## src/rtl/output_layer_sequencer.sv

```systemverilog
// output_layer_sequencer: serialises an input vector into a neuron layer and returns its latched result.
// Optional result-wait watchdog enabled by defining OUTPUT_LAYER_SEQ_WATCHDOG_EN.
`default_nettype none

module output_layer_sequencer #(
  parameter int NUM_INPUTS     = 4,
  parameter int NUM_OUTPUTS    = 2,
  parameter int WIDTH          = 8,
  parameter int TIMEOUT_CYCLES = 256
) (
  input  logic                           CLK,
  input  logic                           RSTN,
  input  logic [NUM_INPUTS*WIDTH-1:0]    IN_VECTOR,
  input  logic                           IN_VALID,
  output logic                           IN_READY,
  output logic [WIDTH-1:0]               LAYER_VALUE,
  output logic                           LAYER_VALID,
  input  logic                           LAYER_READY,
  input  logic [NUM_OUTPUTS*WIDTH-1:0]   LAYER_VALUES,
  input  logic [NUM_OUTPUTS-1:0]         LAYER_VALIDS,
  input  logic                           LAYER_OVERFLOW,
  output logic [NUM_OUTPUTS*WIDTH-1:0]   OUT_VECTOR,
  output logic                           OUT_VALID,
  input  logic                           OUT_READY,
  output logic                           OUT_OVERFLOW,
  output logic                           BUSY,
  output logic                           ERROR
);

  localparam int IDX_W = (NUM_INPUTS > 1) ? $clog2(NUM_INPUTS) : 1;
  localparam logic [IDX_W-1:0] LAST_IDX = IDX_W'(NUM_INPUTS - 1);

  typedef enum logic [1:0] {
    S_IDLE = 2'd0,
    S_FEED = 2'd1,
    S_WAIT = 2'd2,
    S_HOLD = 2'd3
  } state_t;

  state_t                         state, state_next;
  logic                           ready_en;
  logic [NUM_INPUTS*WIDTH-1:0]    in_reg;
  logic [IDX_W-1:0]               idx;
  logic                           ovf_acc;
  logic [NUM_OUTPUTS*WIDTH-1:0]   out_reg;
  logic                           out_ovf;
  logic                           all_valid;
  logic                           accept;
  logic                           timeout;

  assign all_valid   = &LAYER_VALIDS;
  // ready_en keeps IN_READY low until the first edge after reset release
  assign IN_READY    = ready_en && (state == S_IDLE);
  assign accept      = IN_VALID && IN_READY;
  assign LAYER_VALID = (state == S_FEED);
  assign LAYER_VALUE = (state == S_FEED) ? in_reg[idx*WIDTH +: WIDTH] : '0;
  assign OUT_VALID   = (state == S_HOLD);
  assign OUT_VECTOR  = out_reg;
  assign OUT_OVERFLOW = out_ovf;
  assign BUSY        = (state != S_IDLE);

  always_ff @(posedge CLK or negedge RSTN) begin
    if (!RSTN) begin
      state    <= S_IDLE;
      ready_en <= 1'b0;
      in_reg   <= '0;
      idx      <= '0;
      ovf_acc  <= 1'b0;
      out_reg  <= '0;
      out_ovf  <= 1'b0;
    end else begin
      state    <= state_next;
      ready_en <= 1'b1;
      case (state)
        S_IDLE: begin
          if (accept) begin
            in_reg  <= IN_VECTOR;
            idx     <= '0;
            ovf_acc <= 1'b0;
          end
        end
        S_FEED: begin
          ovf_acc <= ovf_acc | LAYER_OVERFLOW;
          if (LAYER_READY && (idx != LAST_IDX)) idx <= idx + 1'b1;
        end
        S_WAIT: begin
          ovf_acc <= ovf_acc | LAYER_OVERFLOW;
          if (all_valid) begin
            out_reg <= LAYER_VALUES;
            out_ovf <= ovf_acc | LAYER_OVERFLOW;
          end
        end
        default: ;
      endcase
    end
  end

  always_comb begin
    state_next = state;
    case (state)
      S_IDLE: if (accept) state_next = S_FEED;
      S_FEED: if (LAYER_READY && (idx == LAST_IDX)) state_next = S_WAIT;
      S_WAIT: begin
        if (all_valid)    state_next = S_HOLD;
        else if (timeout) state_next = S_IDLE;
      end
      S_HOLD: if (OUT_READY) state_next = S_IDLE;
      default: state_next = S_IDLE;
    endcase
  end

`ifdef OUTPUT_LAYER_SEQ_WATCHDOG_EN
  localparam int WD_W = $clog2(TIMEOUT_CYCLES + 1);

  logic [WD_W-1:0] wd_cnt;
  logic            error_q;

  // fires on the TIMEOUT_CYCLES-th WAIT cycle; a simultaneous result takes priority
  assign timeout = (state == S_WAIT) && !all_valid && (wd_cnt == WD_W'(TIMEOUT_CYCLES - 1));
  assign ERROR   = error_q;

  always_ff @(posedge CLK or negedge RSTN) begin
    if (!RSTN) begin
      wd_cnt  <= '0;
      error_q <= 1'b0;
    end else begin
      if (state != S_WAIT)  wd_cnt <= '0;
      else if (!timeout)    wd_cnt <= wd_cnt + 1'b1;
      if (accept)           error_q <= 1'b0;
      else if (timeout)     error_q <= 1'b1;
    end
  end
`else
  assign timeout = 1'b0;
  // constant-false expression; the timeout limit has no effect in this build
  assign ERROR   = (TIMEOUT_CYCLES < 0);
`endif

endmodule

`default_nettype wire

```

## config.mk

```make
export PLATFORM = ihp-sg13g2
export DESIGN_NAME = output_layer_sequencer
export DESIGN_NICKNAME = d
export VERILOG_FILES = /design/src/rtl/output_layer_sequencer.sv
export SDC_FILE = /design/constraint.sdc
export NUM_CORES = 1
export LEC_CHECK = 0
export BUFFER_PORTS_ARGS = -buffer_cell sg13g2_buf_2
export CORE_MARGIN = 20
export CORE_UTILIZATION = 37
export CTS_CLUSTER_DIAMETER = 120
export DETAILED_ROUTE_END_ITERATION = 10
export HOLD_SLACK_MARGIN = 0.08
export MAX_ROUTING_LAYER = Metal4
export PLACE_DENSITY = 0.65
export SLEW_MARGIN = 0
export SYNTH_ARGS = -nofsm -noshare
export SYNTH_HDL_FRONTEND = slang
export SYNTH_SLANG_ARGS = --single-unit
export TNS_END_PERCENT = 1
```

## constraint.sdc

```tcl
create_clock -name CLK -period 1.3 [get_ports CLK]
set_input_delay 0.13 -clock CLK [delete_from_list [all_inputs] [get_ports CLK]]
set_output_delay 0.13 -clock CLK [all_outputs]
set_load 0.03 [all_outputs]
```

== Word level (Yosys, flattened, before mapping) ==
Cells that the tools add are included.

* Register bits after elaboration: 55
* Bits of input ports: 56
* Output and inout bits: 30

* $add $sub $neg: 1
* Eq/ne operators: 10
* Shifts and indexed selects: 1
* Muxes and demuxes: 11
* Bitwise operators: 1
* Reductions and logical operators: 15

{| class="wikitable"
|+ Operators with widths
! operator !! number
|-
| $shiftx A32 B6 Y8 || 1
|-
| $mux W2 || 6
|-
| $mux W8 || 1
|-
| $pmux W2 S4 || 1
|-
| $eq A2 B2 Y1 const B || 3
|-
| $ne A2 B1 Y1 const B || 3
|-
| $ne A2 B2 Y1 const B || 3
|-
| $reduce_and A2 Y1 || 3
|-
| $reduce_and A3 Y1 || 2
|-
| $reduce_bool A2 Y1 || 3
|-
| $logic_and A1 B1 Y1 || 4
|-
| $pmux W2 S2 || 1
|-
| $reduce_and A4 Y1 || 1
|-
| $add A2 B1 Y2 const B || 1
|-
| $eq A2 B1 Y1 const B || 1
|-
| $logic_not A2 Y1 || 1
|-
| $pmux W1 S2 || 1
|-
| $reduce_or A2 Y1 || 1
|-
| $mux W1 || 1
|-
| $or A1 B1 Y1 || 1
|}

== Logic depth before layout (Yosys ltp) ==
Gate-level depths: netlist of the first run.

* Depth after elaboration: 5
* Mapped depth: 6

== Least setup slack after synthesis of the first run ==
OpenSTA, ideal clock, no wires.

* Kind: register to output
* From: register state[0]
* To: output LAYER_VALUE[0]
* Arrival time: 0.931 ns
* Required time: 1.170 ns
* Slack: 0.239 ns
* Stages on the path, launching flop included: 4
* Cells stage by stage: dfrbpq_1 > inv_1 > nor2_1 > and2_1

* Cells in the longest elaborated chain, start to end: 2

{| class="wikitable"
|+ Ends and longest elaborated chain
! what !! RTL line !! text
|-
| start, declared || 40 || <nowiki>state_t state, state_next;</nowiki>
|-
| start signal, assigned || 72 || <nowiki>state <= state_next;</nowiki>
|-
| $eq A2 B1 Y1 || n/a ||
|-
| net LAYER_VALID || 17 || <nowiki>output logic LAYER_VALID,</nowiki>
|-
| $mux W8 || 56 || <nowiki>assign LAYER_VALUE = (state == S_FEED) ? in_reg[idx*WIDTH +: WIDTH] : '0;</nowiki>
|-
| end, declared || 16 || <nowiki>output logic [WIDTH-1:0] LAYER_VALUE,</nowiki>
|}

The timed path passes the listed nets, and every way through them passes these cells.

== Worst setup path in the final report of the first run ==
* From: register idx[0]
* To: output LAYER_VALUE[6]

* Cells in the longest elaborated chain, start to end: 2

{| class="wikitable"
|+ Ends and longest elaborated chain
! what !! RTL line !! text
|-
| start, declared || 43 || <nowiki>logic [IDX_W-1:0] idx;</nowiki>
|-
| start signal, assigned || 84 || <nowiki>if (LAYER_READY && (idx != LAST_IDX)) idx <= idx + 1'b1;</nowiki>
|-
| $shiftx A32 B6 Y8 || 56 ||
|-
| $mux W8 || 56 ||
|}

No other way between the ends.

==> results of run 1 <==
-- worst register-to-register path: stages, from the launching register on --
cell      delay [ns]
dfrbpq_1        0.26
nand3_1         0.17
nor2_2          0.13
buf_1           0.23
mux2_1          0.22
-- final timing paths --
path                                  end  cells after the start           from
hold reg to reg                   ovf_acc                      2        ovf_acc
max in group asynchronous   OUT_VECTOR[2]                      3           RSTN
min in group asynchronous       in_reg[9]                      1           RSTN
setup / recovery           LAYER_VALUE[6]                      4         idx[0]
hold / removal                 in_reg[21]                      2  IN_VECTOR[21]
setup reg to reg           OUT_VECTOR[11]                      4       state[1]
-- cell families (layout without fill, tap and decap cells) --
| family | count (synthesis) | in the layout |
|---|---|---|
| other cells | 2 | 2 |
| mux | 57 | 57 |
| simple gates | 25 | 25 |
| flops | 55 | 55 |
| compound gates | 10 | 10 |
| xor+xnor | 1 | 1 |
| buf+inv | 12 | 154 |
-- Yosys cell counts --
| library cell | count |
|---|---|
| a21o_1 | 1 |
| a21oi_1 | 2 |
| a221oi_1 | 2 |
| and2_1 | 11 |
| buf_1 | 2 |
| buf_2 | 1 |
| buf_4 | 1 |
| buf_8 | 5 |
| dfrbpq_1 | 55 |
| inv_1 | 3 |
| mux2_1 | 49 |
| mux4_1 | 8 |
| nand2_1 | 2 |
| nand3_1 | 2 |
| nor2_1 | 5 |
| nor2_2 | 2 |
| nor2b_1 | 1 |
| o21ai_1 | 5 |
| or2_1 | 2 |
| tiehi | 1 |
| tielo | 1 |
| xor2_1 | 1 |
-- per-layer routing --
layer   vias up  part of all wire, %  track usage [%]
Metal3       14                   49             9.27
Metal5        -                    0                -
Metal2      696                   51             11.7
Metal1      908                    -                -
Metal4        0                 0.68                0
-- metrics by stage --
step                instance area [sq um]  power (mW)  std cells  util [%]
finish                               5970        6.35        304      51.8
global route                         5970        6.64        304      51.8
CTS                                  5650        6.37        285      49.0
detailed placement                   5250        5.73        259      45.6
global placement                     5250        5.72        259      45.6
floorplan                            4410        5.07        162         -
-- report_power, final --
group	switching, mW	internal, mW
Clock	0.341	0.258
Sequential	0.297	3.38
Combinational	0.931	1.14
Total	1.57	4.78
-- layout make-up --
| cell class | count | area [sq um] |
|---|---|---|
| timing repair buffer | 141 | 1570 |
| fill | 620 | 5560 |
| clock buffer | 9 | 131 |
| inverter | 3 | 18.1 |
| clock inverter | 1 | 5.44 |
| multi-input combinational | 93 | 1530 |
| tie | 2 | 14.5 |
| sequential | 55 | 2700 |
-- what timing repair did --
action / 4_1_cts / 5_1_grt
setup endpoints to repair: 5 / 8
hold buffers: 16 / 19
endpoints found under the hold margin: 16 / 19
resized for setup: 1 / 3
==> results.tsv, run 1 <==
stage	metric	value	unit
synth	Compound-Gate Fraction of Synth Area	2.38	%
finish	layout net count	361	
clocking	CTS tree	done	
global_routing	total gr overflow	0	
placed_design	detailed placer's ending HPWL	6590	um
synth	post-synthesis mux area share	27.1	%
setup_path	crit path kind	flop to output pin	
setup_path	crit path buf inv count	2	
finish	flip-flop count of the largest register after layout	32	
hold_path	Hold Path Class	input pin to flop	
synth	syn_nets	218	
clocking	worst skew pair latency	0.23	ns
floorplanning	Rows	28	
sta	setup ws final	0.132	ns
sta	Tcrit/Tclk final	89.8	%
floorplanning	Tap Cells	0	
sta	final-report max-slew violation count	0	
finish	most frequent cells in the layout	buf_2 (87), dfrbpq_1 (53), mux2_1 (49), dlygate4sd3_1 (35), buf_1 (14)	
sta	endpoints failing setup	0	
power	Leak	397	nW
global_routing	number of global-route vias before repair	1854	
sta	Clock Skews	0.00469	ns
power	peak supply drop	7.63	mV
detailed_routing	Metal4 Routed Length	60	um
clocking	Clock transition at path regs	0.05	ns
global_routing	first-pass GRT wire length	12500	um
clocking	Num CTS Buffers	9	
finish	ant diodes	0	
detailed_routing	First DRT Iteration DRCs	76	
synth	Yosys warning count	1	
synth	top-area cell type share of the netlist area	61.1	%
synth	largest family of logic cells by synthesized area	multiplexers	
setup_path	Crit. End Element	output pin	
clocking	CTS Sinks	55	
sta	Fin Hold WS	0.0922	ns
synth	Mapped Area	0.00441	sq mm
setup_path	CP max stage cell	dfrbpq_2	
power	power density over the cells	1060	mW/mm^2
sta	FMAX	856	MHz
finish	most common cell after layout, fill and taps aside	buf_2	
synth	register area share after synthesis	61.1	%
detailed_routing	remaining antenna violation count	0	
synth	post-synthesis register bit count	55	
setup_path	CP max FO	6	
detailed_routing	# DRC	0	
setup_path	Worst setup SP type	flop	
sta	max-fanout violation count	0	
synth	largest cells by area after synthesis	dfrbpq_1 (61%), mux2_1 (20%), mux4_1 (6.9%), buf_8 (2.7%), and2_1 (2.3%)	
global_routing	total track usage	7.21	%
sta	RSZ-0062 raised after global routing	false	
setup_path	crit path cell chain	buf_8 > mux4_1 > and2_1 > buf_2	
floorplanning	die height	149	um
clocking	clock root cell	buf_4	
floorplanning	Initial Utilization	38.3	%
setup_path	CP required	1.17	ns
synth	xor/xnor share of the synthesized area	0.329	%
outcome	status	finished clean	
clocking	H-tree Lvls	3	
synth	syn avg cell area	27.2	sq um
sta	Period minus WS final	1.17	ns
detailed_routing	First-pass DRT Iterations	4	
clocking	clk buf depth	2	
sta	Rel. slew slack	90.9	%
detailed_routing	Wirelength per Cell	28.9	um
setup_path	Worst R2R Setup Slack	0.18	ns
run	Max-cap violations	0	
floorplanning	# IOs	86	
synth	post-synthesis simple-gate area fraction	4.93	%
detailed_routing	post-DR vias/cell	5.32	
finish	ratio of cells with drive above 1 in the final layout	34.9	%
sta	Setup TNS	0	ns
synth	library cells used by synthesis	22	
global_routing	pin count of the biggest net entering global routing	9	
floorplanning	Die W	149	um
floorplanning	full die area	0.0223	sq mm
finish	Area Growth Syn to Fin	35.3	%
detailed_routing	total wire length	8790	um
synth	Cells after Synth	162	
placed_design	GP Congestion	0.695	
setup_path	CP arrival	1.04	ns
sta	Final Hold Violating Endpoints	0	
synth	dominant cell type by area after synthesis	dfrbpq_1	
setup_path	critical path's largest stage delay	0.26	ns
detailed_routing	Metal3 wire len	4290	um
clocking	postcts setup bufs	0	
global_routing	initial antenna violation count	0	
detailed_routing	routed via count	1618	
setup_path	Top delay family on crit path	flip-flops	
sta	Tightest Pin Transition	0.227	ns
placed_design	Port Buf Inserts	84	
detailed_routing	Metal2 Routed Length	4440	um
placed_design	worst slack, placed	0.160	ns
floorplanning	CORE AREA	0.0115	sq mm
Power figures use the tool's default switching activity.
==> run 2, diff against run 1 <==
--- a/config.mk
+++ b/config.mk
@@ -8,11 +8,13 @@
 export BUFFER_PORTS_ARGS = -buffer_cell sg13g2_buf_2
 export CORE_MARGIN = 20
 export CORE_UTILIZATION = 37
+export CTS_BUF_LIST = sg13g2_buf_2 sg13g2_buf_4 sg13g2_buf_8
 export CTS_CLUSTER_DIAMETER = 120
 export DETAILED_ROUTE_END_ITERATION = 10
 export HOLD_SLACK_MARGIN = 0.08
 export MAX_ROUTING_LAYER = Metal4
 export PLACE_DENSITY = 0.65
+export SETUP_SLACK_MARGIN = 0.2
 export SLEW_MARGIN = 0
 export SYNTH_ARGS = -nofsm -noshare
 export SYNTH_HDL_FRONTEND = slang
==> run 2 against run 1 <==
Via count rose by 0.43%. Critical path depth did not move. Maximum frequency is 6.4% higher. Hold slack improved by 0.0014 ns. Sequential power is essentially flat. Total power increased by 2.0%. Global-route usage barely moved. Register-to-register slack gained 0.07 ns. Final cell count rose by 0.99%.
==> results.tsv, run 2 (same netlist as run 1, synthesis figures left out) <==
stage	metric	value	unit
detailed_routing	total wire length	8830	um
finish	flip-flop count of the largest register after layout	32	
run	Max-cap violations	0	
detailed_routing	Metal4 Routed Length	43	um
clocking	CTS Sinks	55	
sta	Setup TNS	0	ns
sta	Rel. slew slack	91.1	%
sta	final-report max-slew violation count	0	
finish	most frequent cells in the layout	buf_2 (84), dfrbpq_1 (51), mux2_1 (49), dlygate4sd3_1 (35), buf_4 (16)	
floorplanning	CORE AREA	0.0115	sq mm
power	total power	6.48	mW
setup_path	Worst R2R Setup Slack	0.25	ns
outcome	status	finished clean	
power	power density over the cells	1070	mW/mm^2
finish	layout net count	364	
clocking	CTS tree	done	
global_routing	total gr overflow	0	
clocking	worst skew pair latency	0.23	ns
placed_design	detailed placer's ending HPWL	6590	um
finish	fill cell count	621	
global_routing	pin count of the biggest net entering global routing	9	
power	Leak	392	nW
sta	setup ws final	0.203	ns
detailed_routing	post-DR vias/cell	5.29	
finish	ratio of cells with drive above 1 in the final layout	37.5	%
detailed_routing	Metal2 Routed Length	4490	um
detailed_routing	remaining antenna violation count	0	
placed_design	GP Congestion	0.695	
sta	endpoints failing setup	0	
setup_path	crit path kind	flop to output pin	
global_routing	total track usage	7.21	%
finish	most common cell after layout, fill and taps aside	buf_2	
finish	fin util	52.7	%
floorplanning	Die W	149	um
setup_path	Worst setup SP type	flop	
hold_path	Hold Path Class	input pin to flop	
floorplanning	Initial Utilization	38.3	%
setup_path	Crit. End Element	output pin	
finish	ant diodes	0	
sta	RSZ-0062 raised after global routing	true	
floorplanning	die height	149	um
sta	Tcrit/Tclk final	84.4	%
setup_path	crit path buf inv count	2	
setup_path	critical path's largest stage delay	0.22	ns
hold_path	hold depth	2	
floorplanning	Rows	28	
detailed_routing	routed via count	1625	
sta	Final Hold Violating Endpoints	0	
clocking	clock root cell	buf_4	
setup_path	r2r worst-path depth	5	
detailed_routing	# DRC	0	
setup_path	crit path cell chain	buf_1 > mux4_1 > and2_1 > buf_2	
sta	Period minus WS final	1.10	ns
sta	FMAX	911	MHz
setup_path	CP arrival	0.97	ns
global_routing	number of global-route vias before repair	1864	
clocking	clk buf depth	2	
placed_design	placed inst area	0.00525	sq mm
clocking	H-tree Lvls	3	
placed_design	Port Buf Inserts	84	
floorplanning	# IOs	86	
detailed_routing	First DRT Iteration DRCs	76	
setup_path	CP max FO	3	
detailed_routing	Wirelength per Cell	28.8	um
sta	Clock Skews	0.00402	ns
placed_design	worst slack, placed	0.160	ns
setup_path	critical path depth	4	
detailed_routing	Metal3 wire len	4290	um
detailed_routing	First-pass DRT Iterations	4	
finish	Area Growth Syn to Fin	37.7	%
clocking	Num CTS Buffers	9	
setup_path	CP max stage cell	dfrbpq_2	
floorplanning	full die area	0.0223	sq mm
global_routing	initial antenna violation count	0	
power	peak supply drop	9.39	mV
global_routing	first-pass GRT wire length	12500	um
setup_path	Top delay family on crit path	flip-flops	
clocking	Clock transition at path regs	0.05	ns
finish	Final Cell Area	0.00607	sq mm
sta	Tightest Pin Transition	0.224	ns
sta	max-fanout violation count	0	
setup_path	CP required	1.17	ns
floorplanning	Tap Cells	0	
==> run 2: layout make-up <==
type / instances / area [sq um] / area share [%]
tie: 2 / 14.5 / 0.239
timing repair buffer: 144 / 1660 / 27.4
multi-input combinational: 93 / 1540 / 25.3
clock inverter: 1 / 5.44 / 0.0896
sequential: 55 / 2700 / 44.5
inverter: 3 / 21.8 / 0.358
clock buffer: 9 / 131 / 2.15
==> run 2: worst paths after layout <==
kind,start,end
max in group asynchronous,RSTN,OUT_VECTOR[2]
hold reg to reg,ovf_acc,ovf_acc
setup / recovery,idx[0],LAYER_VALUE[0]
min in group asynchronous,RSTN,in_reg[9]
hold / removal,IN_VECTOR[21],in_reg[21]
setup reg to reg,state[0],in_reg[1]
==> run 2: worst reg2reg max path: stages, from the launching register on <==
cell and delay, ns:
dfrbpq_2 0.23, or2_1 0.14, nor2_2 0.19, buf_8 0.15
buf_8 0.09, mux2_1 0.15
==> run 2: through the flow <==
step           hold WS, ns  instances
2_1_floorplan        0.227        162
3_5_place_dp         0.274        259
4_1_cts             0.0800        288
3_3_place_gp         0.274        259
5_1_grt             0.0793        307
6_report            0.0936        307
==> run 2: what timing repair did <==
action | 4_1_cts | 5_1_grt
setup endpoints to repair | 26 | 51
resized for setup | 8 | 14
endpoints found under the hold margin | 16 | 19
hold buffers | 16 | 19
setup buffers | 3 | 0
==> run 2: routing by layer <==
layer | share of wire (%) | vias up | global-route usage (%)
Metal2 | 51 | 703 | 11.7
Metal4 | 0.49 | 0 | 0
Metal1 | - | 914 | -
Metal5 | 0 | - | -
Metal3 | 49 | 8 | 9.25
==> run 2: power by group <==
part	internal, mW	switching (mW)	total (mW)
Sequential	3.39	0.290	3.68
Combinational	1.24	0.960	2.20
Clock	0.258	0.340	0.598
==> run 3, diff against run 2 <==
--- a/config.mk
+++ b/config.mk
@@ -5,6 +5,7 @@
 export SDC_FILE = /design/constraint.sdc
 export NUM_CORES = 1
 export LEC_CHECK = 0
+export ABC_AREA = 1
 export BUFFER_PORTS_ARGS = -buffer_cell sg13g2_buf_2
 export CORE_MARGIN = 20
 export CORE_UTILIZATION = 37
@@ -13,7 +14,7 @@
 export DETAILED_ROUTE_END_ITERATION = 10
 export HOLD_SLACK_MARGIN = 0.08
 export MAX_ROUTING_LAYER = Metal4
-export PLACE_DENSITY = 0.65
+export PLACE_DENSITY = 0.67
 export SETUP_SLACK_MARGIN = 0.2
 export SLEW_MARGIN = 0
 export SYNTH_ARGS = -nofsm -noshare
==> constraint.sdc (replaced) <==
create_clock -name CLK -period 1 [get_ports CLK]
set_input_delay 0.1 -clock CLK [delete_from_list [all_inputs] [get_ports CLK]]
set_output_delay 0.1 -clock CLK [all_outputs]
set_load 0.03 [all_outputs]
==> run 3 against run 2 <==
Sequential power grew 31%. Core utilization up 6.8 points. Critical endpoint is now LAYER_VALUE[7]. Global-route usage grew 1.7 points. First-iteration DRC count increased by 39%. Clock power up 54%. Synthesized cell count increased by 36%. Via count increased by 30%. The run now ends with setup timing unresolved. Non-clock buffer count is 18 higher. Die area up 3.1%. Combinational power up 56%. Synthesized area grew 4.2%.
==> results.tsv, run 3 <==
stage	metric	value	unit
power	total power	9.17	mW
run	Max-cap violations	0	
detailed_routing	remaining antenna violation count	0	
setup_path	CP required	0.90	ns
synth	post-synthesis register bit count	55	
sta	setup ws final	-0.102	ns
setup_path	critical path endpoint	LAYER_VALUE[7]	
finish	fill cell count	583	
floorplanning	Rows	28	
detailed_routing	routed via count	2116	
setup_path	Top delay family on crit path	buffers and inverters	
placed_design	dpl cells	322	
setup_path	RR Startpoint	idx[0]	
finish	Final Non-Filler Cells	389	
sta	endpoints failing setup	8	
finish	ant diodes	0	
setup_path	CP arrival	1.00	ns
clocking	H-tree Lvls	3	
clocking	worst skew pair latency	0.24	ns
finish	Seq. cell area	0.00270	sq mm
detailed_routing	First DRT Iteration DRCs	106	
sta	Final Hold Violating Endpoints	0	
floorplanning	CORE AREA	0.0117	sq mm
placed_design	Port Buf Inserts	84	
global_routing	total track usage	8.94	%
synth	Yosys warning count	1	
sta	Clock Skews	0.00850	ns
hold_path	Hold Path Class	input pin to async pin	
synth	dominant synthesized flop cell	dfrbpq_1	
power	Leak	367	nW
synth	Post-synth top cells	dfrbpq_1 (55), mux2_1 (44), nand2_1 (23), a21oi_1 (21), nor2_1 (21)	
synth	largest cells by area after synthesis	dfrbpq_1 (59%), mux2_1 (17%), a21oi_1 (4.1%), nand2_1 (3.6%), nor2_1 (3.3%)	
global_routing	initial antenna violation count	0	
detailed_routing	# DRC	0	
synth	register area share after synthesis	58.6	%
finish	layout net count	440	
clocking	clock root cell	buf_4	
floorplanning	Tap Cells	0	
global_routing	pin count of the biggest net entering global routing	9	
synth	most common cell in the synthesized netlist	dfrbpq_1	
finish	ratio of cells with drive above 1 in the final layout	41.9	%
setup_path	CP max stage cell	dfrbpq_2	
clocking	CTS Sinks	55	
finish	most common cell after layout, fill and taps aside	buf_2	
finish	flip-flop count of the largest register after layout	32	
detailed_routing	total wire length	10600	um
power	power density over the cells	1320	mW/mm^2
detailed_routing	post-DR vias/cell	5.44	
setup_path	cell mode on critical path	buf_8	
floorplanning	# IOs	86	
detailed_routing	First-pass DRT Iterations	4	
finish	Area Growth Syn to Fin	51.7	%
setup_path	Worst setup SP type	flop	
synth	Cells after Synth	220	
finish	Final Cell Area	0.00697	sq mm
floorplanning	Die W	151	um
finish	Multi-input gate area	0.00171	sq mm
placed_design	worst slack, placed	0.0559	ns
sta	RSZ-0062 raised after global routing	true	
global_routing	total gr overflow	0	
setup_path	crit path cell chain	buf_8 > nor2_2 > buf_2 > a22oi_1 > a21oi_2 > buf_8	
sta	Tightest Pin Transition	0.216	ns
setup_path	worst r2r dst	state[0]	
sta	Rel. slew slack	91.4	%
sta	max-fanout violation count	0	
synth	library cells used by synthesis	20	
setup_path	crit path kind	flop to output pin	
sta	final-report max-slew violation count	0	
synth	syn_nets	276	
setup_path	critical path's largest stage delay	0.22	ns
detailed_routing	Wirelength per Cell	27.2	um
synth	top-area cell type share of the netlist area	58.6	%
finish	most frequent cells in the layout	buf_2 (86), dfrbpq_1 (51), dlygate4sd3_1 (49), mux2_1 (44)	
sta	FMAX	907	MHz
floorplanning	Initial Utilization	39.2	%
synth	Mapped Area	0.00460	sq mm
setup_path	crit path buf inv count	3	
setup_path	critical path depth	6	
clocking	CTS tree	done	
power	peak supply drop	13.0	mV
setup_path	CP max FO	4	
global_routing	number of global-route vias before repair	2295	
sta	Tcrit/Tclk final	110	%
placed_design	detailed placer's ending HPWL	7720	um
setup_path	Worst R2R Setup Slack	0	ns
clocking	clk buf depth	2	
synth	syn avg cell area	20.9	sq um
floorplanning	die height	151	um
setup_path	Worst Setup SP	idx[0]	
sta	Period minus WS final	1.10	ns
outcome	status	finished with violations	
setup_path	r2r worst-path depth	6	
outcome	failing checks	setup timing	
placed_design	placed inst area	0.00554	sq mm
placed_design	GP Congestion	0.628	
global_routing	first-pass GRT wire length	16300	um
synth	dominant cell type by area after synthesis	dfrbpq_1	
clocking	Num CTS Buffers	9	
floorplanning	full die area	0.0229	sq mm
clocking	Clock transition at path regs	0.05	ns
setup_path	Crit. End Element	output pin	
[run 3: how the worst min path moves through the flow]
stage                   endpoint  slack [ns]
finish                in_reg[24]        0.13
global route          in_reg[24]        0.12
CTS                   in_reg[24]        0.14
detailed placement    in_reg[10]        0.28
global placement      in_reg[13]        0.28
floorplan           OUT_OVERFLOW        0.20
[run 3: cells by family after synthesis]
logic type      share of synthesized area [%]
simple gates                             10.0
flops                                    58.6
mux                                      17.4
compound gates                           6.86
buf+inv                                  6.83
other cells                             0.316
[run 3: area by class of cell]
class	instances	share of cell area, %
Clock buffer	15	2.65
Clock inverter	1	0.0780
Inverter	17	1.72
Multi-Input combinational cell	137	24.5
Sequential cell	55	38.7
Tie cell	2	0.208
Timing Repair Buffer	162	32.1
[run 3: power by group]
part / total (mW) / switching [mW] / internal (mW)
Clock: 0.918 / 0.469 / 0.449
Combinational: 3.43 / 1.67 / 1.76
Sequential: 4.83 / 0.404 / 4.42
[run 3: worst reg2reg max path, stage delays in order, from the launching register on]
cell and delay [ns]:
dfrbpq_2 0.22, nand2_1 0.16, nand2_2 0.08, nand2_1 0.08, nor2_1 0.15, nand3_1 0.13
nand2_1 0.06
[run 3: metrics by stage]
| step | setup TNS (ns) | util (%) | hold WS (ns) |
|---|---|---|---|
| 2_1_floorplan | 0 | - | 0.197 |
| 3_5_place_dp | 0 | 47.2 | 0.284 |
| 4_1_cts | -0.734 | 59.3 | 0.139 |
| 6_report | -0.698 | 59.4 | 0.132 |
| 3_3_place_gp | 0 | 47.2 | 0.276 |
| 5_1_grt | -1.46 | 59.4 | 0.115 |
[run 3: per-layer routing]
metal   vias up  global-route usage (%)  wire length (um)
Metal1     1116                       -                 -
Metal4        0                       0               131
Metal3       43                    8.52              3890
Metal5        -                       -                 0
Metal2      957                    18.4              6580
[run 3: what timing repair did]
item	4_1_cts	5_1_grt
gates resized for setup	59	5
setup buffers	2	0
hold buffers	49	0
pin swaps	15	8
endpoints found under the hold margin	50	0
endpoints found under the setup margin	63	65
